==> config.mk <==
export PLATFORM = asap7
export DESIGN_NAME = fetch_queue
export DESIGN_NICKNAME = d
export VERILOG_FILES = /design/src/rtl/fetch_queue.sv
export SDC_FILE = /design/constraint.sdc
export NUM_CORES = 1
export LEC_CHECK = 0
export BUFFER_PORTS_ARGS = -buffer_cell BUFx2_ASAP7_75t_R
export CAP_MARGIN = 20
export CORE_UTILIZATION = 35
export CORNER = BC
export DETAILED_ROUTE_END_ITERATION = 8
export GPL_ROUTABILITY_DRIVEN = 1
export PLACE_DENSITY_LB_ADDON = 0.1
export REMOVE_ABC_BUFFERS = 1
export SYNTH_ARGS = -nofsm -noshare
export SYNTH_HDL_FRONTEND = slang
export SYNTH_SLANG_ARGS = --single-unit
export TNS_END_PERCENT = 20
==> constraint.sdc <==
# times in ps, capacitances in fF
create_clock -name clock -period 611 [get_ports clock]
set_input_delay 61.1 -clock clock [delete_from_list [all_inputs] [get_ports clock]]
set_output_delay 61.1 -clock clock [all_outputs]
set_load 1 [all_outputs]
==> src/rtl/fetch_queue.sv <==
// fetch_queue: instruction-fetch front end with credit-limited, in-order memory requests and an output FIFO.
// Optional macro FETCH_BYPASS_EN forwards a response straight to the output when the FIFO is empty.
module fetch_queue #(
    parameter int unsigned      WIDTH    = 32,
    parameter int unsigned      DEPTH    = 4,
    parameter logic [WIDTH-1:0] RESET_PC = '0
) (
    input  logic             clock,
    input  logic             reset,
    input  logic             stall,
    input  logic             flush,
    input  logic [WIDTH-1:0] flush_pc,
    output logic             mem_req,
    output logic [WIDTH-1:0] mem_addr,
    input  logic             mem_ready,
    input  logic             mem_rvalid,
    input  logic [WIDTH-1:0] mem_rdata,
    output logic [WIDTH-1:0] instruction,
    output logic [WIDTH-1:0] instr_pc,
    output logic             instr_valid
);
    localparam int unsigned     AW      = $clog2(DEPTH);
    localparam logic [AW-1:0]   PTR_ONE = AW'(1);
    localparam logic [AW:0]     CNT_ONE = (AW+1)'(1);
    localparam logic [AW+1:0]   CAP     = (AW+2)'(DEPTH);

    logic [WIDTH-1:0] fetch_pc;
    logic [AW:0]      count, outstanding, drop, out_next;
    logic [AW-1:0]    rd_ptr, wr_ptr, tag_rd, tag_wr;
    logic [WIDTH-1:0] data_mem [DEPTH];
    logic [WIDTH-1:0] pc_mem   [DEPTH];
    logic [WIDTH-1:0] tag_mem  [DEPTH];

    logic [AW+1:0]    credit_used;
    logic             accept, keep, push, pop, bypass;
    logic [WIDTH-1:0] rsp_pc;

    assign credit_used = {1'b0, count} + {1'b0, outstanding};
    assign mem_req     = reset & ~flush & (credit_used < CAP);
    assign mem_addr    = fetch_pc;
    assign accept      = mem_req & mem_ready;
    // Stale responses are always the oldest in flight, so drop==0 means this one is live.
    assign keep        = mem_rvalid & (drop == '0) & ~flush;
    assign rsp_pc      = tag_mem[tag_rd];

`ifdef FETCH_BYPASS_EN
    assign bypass = reset & keep & (count == '0);
`else
    assign bypass = 1'b0;
`endif

    assign push = keep & ~(bypass & ~stall);
    assign pop  = (count != '0) & ~stall & ~flush;

    always_comb begin
        out_next = outstanding;
        if (accept && !mem_rvalid) out_next = outstanding + CNT_ONE;
        else if (!accept && mem_rvalid) out_next = outstanding - CNT_ONE;
    end

    always_comb begin
        instr_valid = 1'b0;
        instruction = '0;
        instr_pc    = '0;
        if (count != '0) begin
            instr_valid = 1'b1;
            instruction = data_mem[rd_ptr];
            instr_pc    = pc_mem[rd_ptr];
        end else if (bypass) begin
            instr_valid = 1'b1;
            instruction = mem_rdata;
            instr_pc    = rsp_pc;
        end
    end

    always_ff @(posedge clock or negedge reset) begin
        if (!reset) begin
            fetch_pc    <= RESET_PC;
            count       <= '0;
            outstanding <= '0;
            drop        <= '0;
            rd_ptr      <= '0;
            wr_ptr      <= '0;
            tag_rd      <= '0;
            tag_wr      <= '0;
        end else begin
            outstanding <= out_next;
            if (flush) begin
                // Everything still in flight after this cycle belongs to the old path.
                fetch_pc <= flush_pc;
                count    <= '0;
                drop     <= out_next;
                rd_ptr   <= '0;
                wr_ptr   <= '0;
                tag_rd   <= '0;
                tag_wr   <= '0;
            end else begin
                if (accept) begin
                    fetch_pc <= fetch_pc + WIDTH'(4);
                    tag_wr   <= tag_wr + PTR_ONE;
                end
                if (mem_rvalid && drop != '0) drop <= drop - CNT_ONE;
                if (keep) tag_rd <= tag_rd + PTR_ONE;
                if (push) wr_ptr <= wr_ptr + PTR_ONE;
                if (pop)  rd_ptr <= rd_ptr + PTR_ONE;
                if (push && !pop) count <= count + CNT_ONE;
                else if (pop && !push) count <= count - CNT_ONE;
            end
        end
    end

    always_ff @(posedge clock) begin
        if (push) begin
            data_mem[wr_ptr] <= mem_rdata;
            pc_mem[wr_ptr]   <= rsp_pc;
        end
        if (accept) tag_mem[tag_wr] <= fetch_pc;
    end
endmodule

Word-level counts from Yosys, hierarchy flattened
Memory sizes are Yosys's and may differ from the RTL's. Cells that the tools add are included. Widths: inputs -> output; s select.

Flip-flop bits (word level): 49. Latch bits: 0. Memory bits (writable): 384. Bits in read-only memories: 0. Input port bits: 70. Output and inout port bits: 98. Logic and storage cells: 73. Memories kept: 3.

Memories: data_mem (depth 4, width 32, read ports 1, clocked after memory_dff 0, write ports 1, line 30) `logic [WIDTH-1:0] data_mem [DEPTH];`; pc_mem (depth 4, width 32, read ports 1, clocked after memory_dff 0, write ports 1, line 31) `logic [WIDTH-1:0] pc_mem [DEPTH];`; tag_mem (depth 4, width 32, read ports 1, clocked after memory_dff 0, write ports 1, line 32) `logic [WIDTH-1:0] tag_mem [DEPTH];`.

$add $sub $neg: 11. $mul: 0. Div/mod/pow operators: 0. Order comparisons: 1. Eq/ne operators: 0. Shift-type cells: 0. Mux-type cells: 24. Bitwise logic cells: 9. Reduce and logical (&&, ||, !) cells: 17.

Operator list (number): $mux 32 (4); $add 32x3->32 const B (1); $mux 3 (7); $mux 2 (8); $reduce_bool 3->1 (3); $sub 3x1->3 const B (3); $add 2x1->2 const B (4); $reduce_bool 2->1 (4); $and 1x1->1 (7); $add 3x1->3 const B (2); $logic_and 1x1->1 (5); $mux 1 (5); $add 3x3->4 (1); $logic_not 1->1 (4); $lt 4x3->1 const B (1); $logic_not 3->1 (1); $not 1->1 (2).

Longest topological paths before layout
Gate-level depths: netlist (run 1).

Word-level depth: 9. Mapped depth: 8. Mapped depth without buffers: 5.

Least setup slack after synthesis (run 1)
No wires, ideal clock.

Path type: input to register. Start: input flush. End: memory tag_mem[3][25]. Setup time: 15.1 ps. Data arrival time: 229.7 ps. Data required time: 595.9 ps. Path slack: 366.2 ps. Cell stages on the path: 8. Buffers on the path: 4. Cells stage by stage: BUFx3 OR5x1 BUFx2 OR4x1 BUFx2 BUFx3 NAND2x1 OA21x2.

Longest elaborated chain between the ends: 6.

Ends and longest elaborated chain: start, declared (line 11) `input logic flush,`; $not 1->1 (line 39) `assign mem_req = reset & ~flush & (credit_used < CAP);`; $and 1x1->1 (2 in a row) (line 39); $and 1x1->1 (line 41) `assign accept = mem_req & mem_ready;`; $mux 1 (line 117) `if (accept) tag_mem[tag_wr] <= fetch_pc;`; $mux 1 (implied by the code) (line 117); end, declared (line 32).

Every way passes these cells.

Final worst setup path (run 1)
Start: register rd_ptr[0]. End: output instruction[17].

Longest elaborated chain between the ends: 2.

Ends and longest elaborated chain: start, declared (line 29) `logic [AW-1:0] rd_ptr, wr_ptr, tag_rd, tag_wr;`; start signal, assigned (line 105) `if (pop) rd_ptr <= rd_ptr + PTR_ONE;`; $mem_v2 4x32; $mux 32 (line 65) `if (count != '0) begin`; end, declared (line 18) `output logic [WIDTH-1:0] instruction,`.

Every way passes these cells.

==> summary.txt, run 1 <==
Place
  • HPWL Detailed: 4280 um
  • Placement Cell Area: 308 sq um
  • # port buffers: 167
  • RD Place Congestion: 0.529

Synthesis
  • Yosys top cell area share: 37.7%
  • Area leader, netlist: DFFHQNx1
  • Post-synthesis register bit count: 433
  • Syn avg cell area: 0.128 sq um
  • Asr flop ratio synth: 11.3%
  • Synth area leaders: DFFHQNx1, OA21x2, NAND2x1
  • Primary FF master, synth: DFFHQNx1
  • Register area share after synthesis: 44.0%
  • Synth cell types: 37
  • Cells after Synth: 2325
  • Synthesized area: 297 sq um
  • Syn. warnings: 1

Die
  • Initial Util: 35.4%
  • DIE HEIGHT: 31.1 um
  • Die width: 31.1 um
  • Core ar.: 839 sq um
  • Rows: 107
  • # IOs: 168
  • Die area: 969 sq um

Global routing
  • Largest net degree at the start of global routing: 85
  • Global-route wire length before repair: 10400 um
  • Tot GR Track Use: 8.46%
  • Vias in the first global route: 18100
  • Total congestion overflow: 0

Outcome
  • Status: complete, no violations

Routing
  • Post-Route WL: 6950 um
  • WL/cell: 2.54 um
  • DR DRC count: 0
  • Drt pass-1 iters: 4
  • Antenna-violating nets left: 0
  • Via Count: 20000
  • Initial DRC count: 399
  • DR vias/cell: 7.32

Job
  • Max_cap viols: 0

Pwr
  • Leak Pwr: 215 nW
  • Maximum VDD drop: 0.00347 V
  • Power per Cell Area: 11100 nW/um^2
  • Tot Pwr: 3.58 mW

CTS
  • TritonCTS clock tree: done
  • # clock sinks: 433
  • Clock Pin Slew Worst Setup and Hold Paths: 14 ps
  • Clk Latency, worst-skew pair: 76 ps
  • CTS Buf Count: 24
  • Post-CTS resize count: 0
  • Depth of the CTS H-tree: 1
  • Post-CTS setup buffer count: 0
  • Hold Buf Count CTS: 39
  • Longest Clk Path Bufs: 3
  • Root buffer cell: BUFx8

STA
  • Rel. slew slack: 22.4%
  • Period minus WS final: 431 ps
  • Period utilization: 70.5%
  • Final hold violations: 0
  • Slew @ Worst Pin: 248 ps
  • Max frequency: 2320 MHz
  • Max Slew Vio Count: 0
  • Setup Skew: 9.99 ps
  • Post-route setup TNS: 0 ps
  • Setup Viol. Count Final: 0
  • RSZ-0062 raised after global routing: false

Cells and area
  • Layout Nets: 2522
  • Share of layout cells above drive strength 1: 40.0%
  • Final Util: 38.3%
  • Area Overhead vs Synth: 8.12%
  • Number of diodes: 0
  • Design area: 321 sq um

Setup path
  • CP delay by family, top: flip-flops
  • Critical path, cell by cell: BUFx6f -> NAND2x1 -> OA211x2 -> OA21x2 -> BUFx2
  • CP Capture Type: primary output
  • Crit Path Max Fanout: 62
  • Critical setup path kind: flop to primary output
  • Worst EP required: 550 ps
  • Max incr delay on CP: 113 ps
  • Setup crit start kind: flop
  • Data arrival, critical path: 370 ps
  • Buffers & Inverters on Critical Path: 2
  • Slowest-stage cell, CP: DFFASRHQNx1

Worst hold path
  • Worst hold-check path type: input pin to flop
-- cell usage after synthesis, types with 5 or more instances --
library cell	n
OR4x1	12
NAND2x1	336
OR3x1	22
AND2x2	82
AO221x1	6
OA21x2	326
OA211x2	169
NOR2x1	109
BUFx2	163
INVx1	245
BUFx3	11
DFFASRHQNx1	49
AO32x1	6
AO22x1	7
DFFHQNx1	384
AND3x1	15
AND4x1	10
OR5x1	5
AO21x1	222
OR2x2	100
XNOR2x2	14
-- cells in the final DEF, fill, tap and decap left out, types with 7 or more instances in the layout --
cell type | synthesis | routed
DFFHQNx1 | 384 | 384
NAND2x1 | 336 | 336
OA21x2 | 326 | 326
INVx1 | 245 | 243
AO21x1 | 222 | 222
BUFx2 | 163 | 211
OA211x2 | 169 | 169
NOR2x1 | 109 | 109
OR2x2 | 100 | 100
AND2x2 | 82 | 82
DFFASRHQNx1 | 49 | 49
TIEHIx1 | 1 | 49
OR3x1 | 22 | 22
BUFx16f | 0 | 22
BUFx3 | 11 | 15
XNOR2x2 | 14 | 14
AND3x1 | 15 | 11
AND4x1 | 10 | 9
BUFx8 | 0 | 9
AO22x1 | 7 | 7
-- report_power, final --
group	switching [mW]	internal (mW)
Clock	0.397	0.412
Combinational	0.521	0.639
Sequential	0.164	1.44
-- logic make-up after synthesis --
family	share of synthesized area (%)
other cells	0.0147
compound gates	26.1
flops	44.0
xor+xnor	0.810
fa+ha+maj	0.0884
buf+inv	8.11
simple gates	20.9
-- state kept, by name (all words and copies together), names as in the netlist --
signal	cells
tag_wr	2
outstanding	3
drop	3
tag_mem	128
data_mem	128
tag_rd	2
rd_ptr	2
wr_ptr	2
mem_addr	32
count	3
pc_mem	128
-- worst register-to-register path, stage delays in order (launching register included) --
cell and delay (ps):
DFFASRHQNx1 59, INVx1 14, OR5x1 49, OR4x2 114, NAND2x1 62, OA21x2 20
-- per-stage QoR --
step	worst slack (ps)	hold slack (ps)	cells
6_report	180	5.90	2738
5_1_grt	162	0.491	2738
4_1_cts	195	0.247	2735
3_5_place_dp	167	44.2	2652
3_3_place_gp	171	44.2	2650
2_1_floorplan	-158	43.4	2196
-- final timing paths --
check | startpoint | to | slack [ps] | depth (start not counted)
worst max-delay path | rd_ptr[0] | instruction[17] | 180 | 5
worst min-delay path | mem_rdata[20] | data_mem[2][20] | 6 | 2
worst max register to register | count[2] | tag_mem[2][6] | 282 | 5
worst min register to register | data_mem[1][18] | data_mem[1][18] | 45 | 2
max in group asynchronous | reset | mem_addr[2] | 516 | 3
min in group asynchronous | reset | mem_addr[19] | 12 | 2
-- final cells by class --
cell class	instances	area (sq um)
Tap cell	268	7.81
Fill cell	4141	518
Inverter	246	10.8
Sequential cell	433	131
Clock buffer	34	8.85
Multi-Input combinational cell	1468	142
Clock inverter	10	0.831
Timing Repair Buffer	230	17.6
Tie cell	49	2.14
-- per-layer routing --
metal | vias up | part of all wire [%] | global-route usage (%) | wire (um)
M2 | 11100 | 45 | 21.4 | 3100
M4 | 123 | 6.9 | 1.59 | 480
M6 | 0 | 0 | 0 | 0
M7 | - | 0 | 0 | 0
M1 | 7852 | - | - | -
M3 | 918 | 47 | 16.9 | 3260
M5 | 0 | 1.7 | 1.16 | 121
Note: power is estimated with default switching activity, not from simulation.
==> run 2: changes to the inputs <==
- clock period: 611 -> 400 ps (I/O delays scaled with it)
==> summary.txt, run 2 (synthesis gave the netlist of run 1 again) <==
STA
  • RSZ-0062 raised after global routing: false
  • Slew @ Worst Pin: 325 ps
  • Max Slew Vio Count: 14
  • Setup Skew: 11.2 ps
  • Max frequency: 2560 MHz
  • Post-route setup TNS: 0 ps
  • Period utilization: 97.7%
  • Period minus WS final: 391 ps
  • Final hold violations: 0
  • Worst Slack Setup Final: 9.35 ps
  • Setup Viol. Count Final: 0
  • Rel. slew slack: -1.63%

Routing
  • Wl on M2: 3150 um
  • WL/cell: 2.45 um
  • Via Count: 20700
  • DR vias/cell: 7.21
  • Post-Route WL: 7020 um
  • M4 WL post-DR: 499 um
  • DR DRC count: 0
  • Initial DRC count: 421
  • Antenna-violating nets left: 0
  • M3 wire len: 3260 um
  • Drt pass-1 iters: 4

Cells and area
  • Leading registers by flop count: data_mem x128, pc_mem x128, tag_mem x128
  • Commonest non-fill, non-tap cell in the layout: DFFHQNx1
  • Share of layout cells above drive strength 1: 43.0%
  • Commonest non-fill, non-tap cells in the layout: DFFHQNx1, NAND2x1, OA21x2, BUFx2, INVx1
  • Number of diodes: 0
  • Area Overhead vs Synth: 11.9%
  • Layout Nets: 2650
  • Final Util: 39.6%
  • Design area: 332 sq um
  • Post-route insts no fill: 2866

Worst hold path
  • Hold_sp: flush_pc[17]
  • Worst hold-check path type: input pin to flop
  • Hold Path Sink: mem_addr[17]
  • Hold Path Depth: 4

Setup path
  • R2R Path End: data_mem[1][29]
  • Worst R2R Path Depth: 6
  • CP Capture Type: primary output
  • Crit Path Max Fanout: 102
  • Critical setup path kind: flop to primary output
  • Data arrival, critical path: 351 ps
  • Critical path, cell by cell: BUFx6f -> NAND2x1 -> OA211x2 -> OA21x2 -> BUFx2
  • Max incr delay on CP: 53 ps
  • Slowest-stage cell, CP: DFFASRHQNx1
  • Worst r2r src: drop[2]
  • Worst EP required: 360 ps
  • Setup crit start kind: flop
  • R2R setup slack: 115 ps

CTS
  • Longest Clk Path Bufs: 3
  • Root buffer cell: BUFx8
  • Clock Pin Slew Worst Setup and Hold Paths: 16 ps
  • Clk Latency, worst-skew pair: 78 ps
  • Post-CTS resize count: 0
  • TritonCTS clock tree: done
  • CTS Buf Count: 25
  • # clock sinks: 433
  • Depth of the CTS H-tree: 1

Global routing
  • Vias in the first global route: 18700
  • Total congestion overflow: 0
  • Tot GR Track Use: 8.54%
  • Global-route wire length before repair: 10600 um
  • Largest net degree at the start of global routing: 157

Pwr
  • Leak Pwr: 225 nW
  • Power per Cell Area: 16900 nW/um^2
  • Maximum VDD drop: 0.00493 V

Die
  • Initial Util: 35.4%
  • Rows: 107
  • Die width: 31.1 um
  • Die area: 969 sq um
  • DIE HEIGHT: 31.1 um
  • # IOs: 168
  • Core ar.: 839 sq um

Place
  • RD Place Congestion: 0.537
  • # port buffers: 167
  • DP Worst Slack: 107 ps
  • Placed cells: 2664
  • Placement Cell Area: 310 sq um
  • HPWL Detailed: 4380 um

Outcome
  • Status: finished, violations left
  • Failing checks: max-slew violations

Job
  • Max_cap viols: 0
run 2: changes by cell type in the layout (fill, tap and decap cells not counted), moves of 2 or more:
cell	delta
BUFx8	-6
INVx6	+2
INVx4	-3
BUFx6f	+8
BUFx24	+4
BUFx4f	+4
BUFx2	+114
BUFx12	+3
BUFx3	+3
run 2: per-stage QoR:
step / hold slack [ps] / power (mW)
after floorplan: 23.1 / 4.09
after global placement: 44.2 / 4.30
after detailed placement: 44.2 / 4.32
after CTS: 0.0291 / 5.66
after global routing: 1.19 / 5.81
final: 5.88 / 5.63
run 2: cell type report:
class / count / area, sq um
Timing Repair Buffer: 357 / 28.0
Multi-Input combinational cell: 1468 / 142
Fill cell: 4143 / 507
Inverter: 246 / 10.8
Clock buffer: 36 / 9.77
Tie cell: 49 / 2.14
Tap cell: 268 / 7.81
Sequential cell: 433 / 131
Clock inverter: 9 / 0.816
run 2: worst max path at each step:
| stage | start | to | slack [ps] |
|---|---|---|---|
| after floorplan | rd_ptr[0] | instr_pc[0] | -348 |
| after global placement | flush | tag_mem[3][11] | 109 |
| after detailed placement | flush | tag_mem[3][11] | 107 |
| after CTS | rd_ptr[1] | instr_pc[14] | 44 |
| after global routing | rd_ptr[0] | instruction[1] | 22 |
| final | rd_ptr[0] | instruction[20] | 9 |
run 2: critical path, delay by kind of cell, from the launching register on:
family	cells	cell delay, ps
AOI/OAI and AO/OA	2	42
buffers and inverters	2	38
DFF	1	53
and+or+nand+nor	1	45
run 2: metal layers:
layer / part of all wire (%) / vias to the layer above / global-route usage [%]
M1: - / 8108 / -
M2: 45 / 11600 / 21.3
M3: 46 / 797 / 17.1
M4: 7.1 / 118 / 2.03
M5: 1.5 / 0 / 1.04
M6: 0 / 0 / 0
M7: 0 / - / 0
run 2: power breakdown:
part | total [mW] | switching [mW] | internal, mW
combinational | 1.86 | 0.837 | 1.02
clock | 1.32 | 0.618 | 0.701
sequential | 2.45 | 0.245 | 2.21
total | 5.63 | 1.70 | 3.93
run 2: timing repair:
item,4_1_cts,5_1_grt
hold endpoints to repair,189,0
hold buffers,156,0
setup buffers,0,0
==> run 3: changes to the inputs <==
- CORE_ASPECT_RATIO: default -> 1.4
==> summary.txt, run 3 (synthesis gave the netlist of run 1 again) <==
Setup path
  • Most common cell on crit path: BUFx6f
  • CP Capture Type: primary output
  • Critical Path Start: rd_ptr[0]
  • Critical path, cell by cell: BUFx6f -> BUFx6f -> NAND2x1 -> OA211x2 -> OA21x2 -> BUFx2
  • Data arrival, critical path: 317 ps
  • R2R setup slack: 87 ps
  • Worst R2R Path Depth: 7
  • Slowest-stage cell, CP: DFFASRHQNx1
  • Crit Path Max Fanout: 72
  • Critical setup path kind: flop to primary output
  • Setup crit start kind: flop
  • R2R Path End: data_mem[0][30]
  • Crit path capture: instruction[23]
  • Worst r2r src: drop[2]
  • Max incr delay on CP: 43 ps
  • Worst EP required: 360 ps

STA
  • Period minus WS final: 357 ps
  • Final hold violations: 0
  • RSZ-0062 raised after global routing: false
  • Rel. slew slack: 41.9%
  • Period utilization: 89.4%
  • Slew @ Worst Pin: 186 ps
  • Worst Slack Setup Final: 42.5 ps
  • Max Slew Vio Count: 0
  • Fin Hold WS: 5.57 ps
  • Setup Viol. Count Final: 0
  • Setup Skew: 9.82 ps
  • Max frequency: 2800 MHz
  • Post-route setup TNS: 0 ps

Place
  • DP Worst Slack: 105 ps
  • # port buffers: 167
  • HPWL Detailed: 4360 um
  • RD Place Congestion: 0.540

Cells and area
  • Multi-input logic area: 142 sq um
  • Layout Nets: 2674
  • Fill cells: 4137
  • Commonest non-fill, non-tap cell in the layout: DFFHQNx1
  • Number of diodes: 0
  • Leading registers by flop count: data_mem x128, pc_mem x128, tag_mem x128
  • Area Overhead vs Synth: 12.1%
  • Commonest non-fill, non-tap cells in the layout: DFFHQNx1, BUFx2, NAND2x1, OA21x2, INVx1
  • Share of layout cells above drive strength 1: 43.5%
  • Register Area: 131 sq um

Routing
  • DR DRC count: 0
  • Antenna-violating nets left: 0
  • DR vias/cell: 7.18
  • WL/cell: 2.38 um
  • Via Count: 20700
  • Post-Route WL: 6860 um
  • Drt pass-1 iters: 4
  • Initial DRC count: 463

Worst hold path
  • Worst hold-check path type: input pin to flop

Pwr
  • Leak Pwr: 224 nW
  • Tot Pwr: 5.54 mW
  • Power per Cell Area: 16700 nW/um^2
  • Maximum VDD drop: 0.00441 V

Global routing
  • Total congestion overflow: 0
  • Tot GR Track Use: 8.34%
  • Global-route wire length before repair: 10400 um
  • Largest net degree at the start of global routing: 73
  • Vias in the first global route: 18800

CTS
  • Root buffer cell: BUFx8
  • Post-CTS setup buffer count: 0
  • CTS Buf Count: 24
  • Clk Latency, worst-skew pair: 76 ps
  • Longest Clk Path Bufs: 3
  • Post-CTS resize count: 0
  • TritonCTS clock tree: done
  • Clock Pin Slew Worst Setup and Hold Paths: 15 ps
  • # clock sinks: 433
  • Depth of the CTS H-tree: 1
  • Hold Buf Count CTS: 175

Die
  • DIE HEIGHT: 36.5 um
  • Core ar.: 843 sq um
  • Die width: 26.6 um
  • Initial Util: 35.2%
  • Die area: 971 sq um
  • Rows: 127
  • # IOs: 168

Outcome
  • Status: complete, no violations

Job
  • Max_cap viols: 0
==> run 3: changes by cell type in the layout (fill, tap and decap cells not counted) <==
| cell | change |
|---|---|
| INVx6 | -2 |
| BUFx6f | -2 |
| BUFx3 | +6 |
| INVx3 | +1 |
| BUFx8 | +1 |
| BUFx4f | -4 |
| BUFx12 | -1 |
| INVx5 | -1 |
| BUFx24 | -3 |
| CKINVDCx10 | +1 |
| INVx4 | +3 |
| CKINVDCx5p33 | +1 |
| BUFx2 | +24 |
==> run 3: critical path, delay by kind of cell, from the launching register on <==
family	cells	cell delay (ps)
buf+inv	3	66
flops	1	43
compound gates	2	42
simple gates	1	31
==> run 3: area by class of cell <==
class,count,share of cell area [%]
clock buffers,32,2.67
clock inverters,12,0.447
inverters,246,3.25
multi-input cells,1468,42.8
flip-flops and latches,433,39.2
well taps,254,2.23
tie cells,49,0.644
repair buffers,382,8.74
==> run 3: worst min path at each step <==
stage                               start               to  slack (ps)  cells past startpoint
after floorplan                     reset         count[0]          23                      0
after global routing         mem_rdata[7]   data_mem[0][7]         0.2                      4
after CTS                   mem_rdata[31]  data_mem[2][31]       0.001                      4
after detailed placement  data_mem[3][18]  data_mem[3][18]          44                      2
final                        mem_rdata[7]   data_mem[0][7]           6                      4
after global placement     data_mem[3][3]   data_mem[3][3]          44                      2
==> run 3: report_power, final <==
| group | switching, mW | internal (mW) | leakage (nW) |
|---|---|---|---|
| sequential | 0.241 | 2.21 | 62.3 |
| clock | 0.621 | 0.647 | 9.68 |
| combinational | 0.821 | 1.01 | 152 |
| total | 1.68 | 3.86 | 224 |
==> run 3: metal layers <==
layer,wire [um],track usage (%),up-vias
M2,2880,19.5,11600
M4,429,1.54,114
M6,0,0,0
M1,-,-,8156
M7,0,0,-
M3,3430,18.0,786
M5,126,1.32,0
==> run 3: per-stage QoR <==
step | util (%) | cell area (sq um) | instances
finish | 39.5 | 333 | 2876
global route | 39.5 | 333 | 2876
CTS | 39.5 | 333 | 2872
detailed placement | 36.7 | 309 | 2653
global placement | 36.7 | 309 | 2653
floorplan | - | 286 | 2196
